===== src/rtl/sbs_to_bin_if.sv =====
// rtl/sbs_to_bin_if.sv - bitstream-in / binary-out handshake bundle for sbs_to_bin
interface sbs_to_bin_if #(
    parameter int BSL = 255,
    parameter int CW  = $clog2(BSL + 1)
);
    logic [BSL-1:0] a_sbs;
    logic           sbs_valid;
    logic           sbs_ready;
    logic [CW-1:0]  a_bin;
    logic           out_valid;
    logic           out_ready;

    modport master (
        output a_sbs, sbs_valid, out_ready,
        input  sbs_ready, a_bin, out_valid
    );

    modport slave (
        input  a_sbs, sbs_valid, out_ready,
        output sbs_ready, a_bin, out_valid
    );
endinterface


===== src/rtl/sbs_to_bin.sv =====
// rtl/sbs_to_bin.sv - stochastic bitstream to binary popcount converter (optional SBS2BIN_OVERRUN_EN)
module sbs_to_bin #(
    parameter int BSL   = 255,
    parameter int LANES = 8,
    parameter int CW    = $clog2(BSL + 1)
) (
    input  logic           clk,
    input  logic           rst,
    sbs_to_bin_if.slave    bus,
    output logic           busy
`ifdef SBS2BIN_OVERRUN_EN
    ,
    output logic           overrun
`endif
);
    localparam int NCHUNK = (BSL + LANES - 1) / LANES;
    localparam int CHW    = (NCHUNK > 1) ? $clog2(NCHUNK) : 1;

    typedef enum logic [1:0] {IDLE, COUNT, HOLD} state_t;

    state_t         state;
    logic [BSL-1:0] shift;
    logic [CW-1:0]  acc;
    logic [CHW-1:0] chunk;
    logic [CW-1:0]  lane_sum;
    logic [CW-1:0]  acc_next;

    always_comb begin
        lane_sum = '0;
        for (int i = 0; i < LANES; i++) begin
            lane_sum = lane_sum + CW'(shift[i]);
        end
        acc_next = acc + lane_sum;
    end

    always_ff @(posedge clk) begin
        if (!rst) begin
            state         <= IDLE;
            shift         <= '0;
            acc           <= '0;
            chunk         <= '0;
            bus.a_bin     <= '0;
            bus.sbs_ready <= 1'b1;
            bus.out_valid <= 1'b0;
            busy          <= 1'b0;
        end else begin
            case (state)
                IDLE: begin
                    if (bus.sbs_valid) begin
                        shift         <= bus.a_sbs;
                        acc           <= '0;
                        chunk         <= '0;
                        state         <= COUNT;
                        bus.sbs_ready <= 1'b0;
                        busy          <= 1'b1;
                    end
                end
                COUNT: begin
                    acc   <= acc_next;
                    shift <= shift >> LANES;
                    chunk <= chunk + 1'b1;
                    // Result is published on the same edge that sums the final chunk.
                    if (chunk == CHW'(NCHUNK - 1)) begin
                        bus.a_bin     <= acc_next;
                        bus.out_valid <= 1'b1;
                        busy          <= 1'b0;
                        state         <= HOLD;
                    end
                end
                HOLD: begin
                    if (bus.out_ready) begin
                        bus.out_valid <= 1'b0;
                        bus.sbs_ready <= 1'b1;
                        state         <= IDLE;
                    end
                end
                default: begin
                    state         <= IDLE;
                    bus.sbs_ready <= 1'b1;
                    bus.out_valid <= 1'b0;
                    busy          <= 1'b0;
                end
            endcase
        end
    end

`ifdef SBS2BIN_OVERRUN_EN
    logic sbs_valid_q;

    // A fresh done from the generator while we are still busy means a bitstream was dropped.
    always_ff @(posedge clk) begin
        if (!rst) begin
            sbs_valid_q <= 1'b0;
            overrun     <= 1'b0;
        end else begin
            sbs_valid_q <= bus.sbs_valid;
            if (bus.sbs_valid && !sbs_valid_q && (state != IDLE)) begin
                overrun <= 1'b1;
            end
        end
    end
`endif
endmodule

===== src/flat_wrapper.sv =====
// flat-port wrapper written by rule: the top's interface ports become plain ports
module sbs_to_bin_flat 
#(
    parameter int BSL   = 255,
    parameter int LANES = 8,
    parameter int CW    = $clog2(BSL + 1)
)
  (clk, rst, busy, bus_a_sbs, bus_sbs_valid, bus_out_ready, bus_sbs_ready, bus_a_bin, bus_out_valid);
  sbs_to_bin_if #(.BSL(BSL), .CW(CW)) bus_i ();
  input  logic clk;
  input  logic rst;
  output logic busy;
  input wire logic [$bits(bus_i.a_sbs)-1:0] bus_a_sbs;
  input wire logic [$bits(bus_i.sbs_valid)-1:0] bus_sbs_valid;
  input wire logic [$bits(bus_i.out_ready)-1:0] bus_out_ready;
  output wire logic [$bits(bus_i.sbs_ready)-1:0] bus_sbs_ready;
  output wire logic [$bits(bus_i.a_bin)-1:0] bus_a_bin;
  output wire logic [$bits(bus_i.out_valid)-1:0] bus_out_valid;
  assign bus_i.a_sbs = bus_a_sbs;
  assign bus_i.sbs_valid = bus_sbs_valid;
  assign bus_i.out_ready = bus_out_ready;
  assign bus_sbs_ready = bus_i.sbs_ready;
  assign bus_a_bin = bus_i.a_bin;
  assign bus_out_valid = bus_i.out_valid;
  sbs_to_bin #(.BSL(BSL), .LANES(LANES), .CW(CW)) u_core (.clk(clk), .rst(rst), .bus(bus_i), .busy(busy));
endmodule

===== config.mk =====
export PLATFORM = asap7
export DESIGN_NAME = sbs_to_bin_flat
export DESIGN_NICKNAME = d
export VERILOG_FILES = /design/src/rtl/sbs_to_bin_if.sv /design/src/rtl/sbs_to_bin.sv /design/src/flat_wrapper.sv
export SDC_FILE = /design/constraint.sdc
export NUM_CORES = 1
export LEC_CHECK = 0
export BUFFER_PORTS_ARGS = -buffer_cell BUFx2_ASAP7_75t_R
export CAP_MARGIN = 20
export CORE_ASPECT_RATIO = 1.4
export CORE_MARGIN = 1.2
export CORE_UTILIZATION = 52
export CORNER = BC
export DETAILED_ROUTE_END_ITERATION = 16
export PLACE_DENSITY = 0.78
export SYNTH_ARGS = -nofsm -noshare
export SYNTH_HDL_FRONTEND = slang
export SYNTH_SLANG_ARGS = --single-unit

===== constraint.sdc =====
# times in ps, capacitances in fF
create_clock -name clk -period 340 [get_ports clk]
set_input_delay 51 -clock clk [delete_from_list [all_inputs] [get_ports clk]]
set_output_delay 51 -clock clk [all_outputs]
set_load 5 [all_outputs]

==> run_results.csv <==
group,metric,value,unit
min_path,hp-start,"bus_out_ready",
timing,holdWs,6.535,ps
synthesis,syn_avg_cell_area,0.1272,um^2
cts,clk_path_buf_depth,3,
power,pwr_density_cell,13370,mW/mm^2
worst_setup_path,critical_path.max_stage_delay,45,ps
synthesis,yosysTopAreaCellShare,39.12,%
job,cap_violations,0,
floorplanning,start_util,52.76,%
timing,min_period,356.1,ps
floorplanning,rows,87,
routing,drt_first_pass_iters,4,
worst_setup_path,critPathKind,"reg2reg",
cts,path_clk_slew,15,ps
grt,grt_overflow,0,
cells_and_area,areaGrowthSynthToFinish,11.93,%
timing,worstMarginPinSlew,213.6,ps
synthesis,syn_inst,1647,
place,placedInstanceArea,227.7,um^2
power,leakage,140.4,nW
floorplanning,coreArea,397.0,um^2
power,combPwrFrac,23.1,%
routing,drc_errors,0,
run_status,violations,"negative setup slack",
power,power,3.135,mW
grt,grt_max_degree,116,
routing,detail-route-antenna-nets,0,
worst_setup_path,critPathLaunchType,"flip-flop",
power,power_frac_seq,47.5,%
power,clockPowerShare,29.5,%
routing,vias,14947,
synthesis,synthSimpleGateAreaFrac,25.06,%
cts,clk_latency,69,ps
worst_setup_path,startpoint,"u_core.shift[1]$_SDFFE_PN0P_",
place,dpl_worst_slack,-30.49,ps
power,ir_drop,4935,uV
floorplanning,die_width,19.36,um
worst_setup_path,crit_family,"adder cells",
timing,hold_viol_final,0,
synthesis,synth_warnings,1,
power,switching_power,874.4,uW
cts,cts_tree,"built",
synthesis,synth_comb_area_leader,"compound AO/OA/AOI/OAI gates",
timing,finalCritPeriodShare,104.7,%
worst_setup_path,crit_arrival,412,ps
synthesis,synth_area_leaders,"DFFHQNx1 (39%), OA211x2 (14%), AO21x1 (11%), NAND2x1 (10%), NOR2x1 (10%)",
timing,fin_ws,-16.12,ps
worst_setup_path,path_cells,"XNOR2x2 -> FAx1 -> FAx1 -> INVx1 -> FAx1 -> BUFx3 -> NOR2x2 -> NOR2x1 -> OA33x2 -> OR5x1 -> NAND2x1 -> AO211x2",
worst_setup_path,cp_slowest_cell,"FAx1",
cts,numCtsBuffers,15,
timing,finClkSkew,7.874,ps
power,internal_power,2.260,mW
worst_setup_path,worstPathRequired,396,ps
cts,hold_buffers,0,
synthesis,synth_compound_area_share,28.43,%
cells_and_area,design_area,234.5,um^2
place,dpl.hpwl,2955,um
routing,wl_per_cell,2.118,um
run_status,status,"finished, violations left",
worst_setup_path,end_kind,"flip-flop",
timing,max-slew-margin-rel,33.24,%
cells_and_area,diodes,0,
routing,drtIter0Drc,516,
routing,routed_wl,4258,um
synthesis,seq_area_frac_synth,39.12,%
synthesis,synth.distinct_cells,36,
min_path,hold_class,"in2reg",
synthesis,ys_seq_elements,281,
cts,cts_sinks,281,
timing,fmax,2808,MHz
cells_and_area,fill_cells,2033,
cells_and_area,nNetsFinal,2091,
synthesis,synth_xor_area_share,0.6264,%
synthesis,netlist_area,209.5,um^2
floorplanning,die_y,26.15,um
timing,slew_viol_final,0,
place,portBuffers,269,
grt,grt_pass1_wl,6702,um
worst_setup_path,critPathMostFrequentCell,"FAx1",
routing,vias_per_cell,7.436,
synthesis,yosysTopAreaCell,"DFFHQNx1",
worst_setup_path,crit_fanout,3,
synthesis,synthArstFlopShare,0,%
cells_and_area,drive_above_1_share,36.11,%
worst_setup_path,worstReg2RegStart,"u_core.shift[1]$_SDFFE_PN0P_",
synthesis,synthesis.nets,1910,
synthesis,synthAdderAreaFrac,0.3898,%
worst_setup_path,cp.buffers_inverters,2,
power,swShare,27.89,%
floorplanning,die-area,506.3,um^2
cts,h-tree-depth,1,
grt,grt_pass1_vias,13898,
synthesis,synth_ff_type,"DFFHQNx1",
timing,setup_violations,12,
cts,root_buffer,"BUFx8",
grt,gr-usage-all-layers,9.809,%
floorplanning,io_pins,270,
place,place.gp.congestion,0.5703,
synthesis,synth.most_common_cell,"DFFHQNx1",
timing,rsz0062_at_grt,"true",
synthesis,synthTopCellsByCount,"DFFHQNx1 (281), AO21x1 (263), OA211x2 (253)",
-- worst register-to-register path: stages, from the launching register on --
cell	delay (ps)
DFFHQNx1	41
XNOR2x2	29
FAx1	45
FAx1	45
INVx1	16
FAx1	31
BUFx3	19
NOR2x2	10
NOR2x1	9
OA33x2	28
OR5x1	38
NAND2x1	15
AO211x2	22
-- final cells by class --
cell class                      count  area [um^2]  share of cell area, %
Inverter                           45        1.968                 0.8395
Multi-Input combinational cell   1167        114.5                  48.82
Clock inverter                      2       0.2187                0.09328
Tap cell                          174        5.074                  2.164
Clock buffer                       23        5.890                  2.512
Sequential cell                   281        81.94                  34.95
Timing Repair Buffer              318        24.90                  10.62
-- cell families (layout without fill, tap and decap cells) --
| kind of cell | count (synthesis) | count (layout) |
|---|---|---|
| AND/OR/NAND/NOR | 591 | 591 |
| AO/OA/AOI/OAI | 564 | 564 |
| flip-flops | 281 | 281 |
| buffers and inverters | 199 | 388 |
| XOR/XNOR | 8 | 8 |
| adder cells (fa/ha/maj) | 4 | 4 |
-- registers in the layout (all words and copies together), names as in the netlist --
name	count
u_core.shift	255
u_core.acc	8
u_core.bus.a_bin	8
u_core.chunk	5
u_core.state	2
u_core.bus.out_valid	1
u_core.bus.sbs_ready	1
u_core.busy	1
-- power by group through the flow --
stage	clock network (mW)	logic, mW	registers [mW]
after floorplan	0	0.589	1.52
after global placement	0	0.696	1.53
after detailed placement	0	0.701	1.53
after CTS	0.937	0.715	1.49
after global routing	0.966	0.755	1.49
final	0.924	0.723	1.49
-- path summary, 6_finish.rpt --
| check | to | slack [ps] | depth (start not counted) |
|---|---|---|---|
| worst max register to register | u_core.bus.a_bin[5]$_SDFFE_PN0P_ | -16 | 12 |
| worst min register to register | u_core.bus.a_bin[6]$_SDFFE_PN0P_ | 50 | 2 |
| worst max-delay path | u_core.bus.a_bin[5]$_SDFFE_PN0P_ | -16 | 12 |
| worst min-delay path | u_core.state[1]$_SDFFE_PN0P_ | 7 | 3 |
-- timing repair --
item                                    4_1_cts  5_1_grt
pin swaps                                    14        6
setup buffers                                 3        2
endpoints found under the setup margin       12       13
gates resized for setup                       1        1
-- layer usage --
layer	vias up	wire length (um)	global-route usage [%]	part of all wire, %
M7	-	0	0	0
M6	0	0	0	0
M5	0	167	2.570	3.9
M4	137	475	3.486	11
M3	771	2007	19.17	47
M2	7990	1608	22.78	38
M1	6049	-	-	-
-- metrics by stage --
stage / setup TNS (ps) / utilization [%] / std cells
floorplan: -549.4 / - / 1647
global placement: -172.5 / 57.35 / 1980
detailed placement: -270.8 / 57.35 / 1980
CTS: -145.3 / 58.97 / 2008
global route: -275.9 / 59.05 / 2010
finish: -140.5 / 59.05 / 2010
-- placed cells by master, fill, tap and decap left out, types with 14 or more instances in the layout --
cell type	count
DFFHQNx1	281
BUFx2	270
AO21x1	263
OA211x2	253
NAND2x1	250
NOR2x1	246
INVx1	45
BUFx3	38
AND2x2	25
AND3x1	24
OR3x1	14
Note: power is estimated with default switching activity, not from simulation.
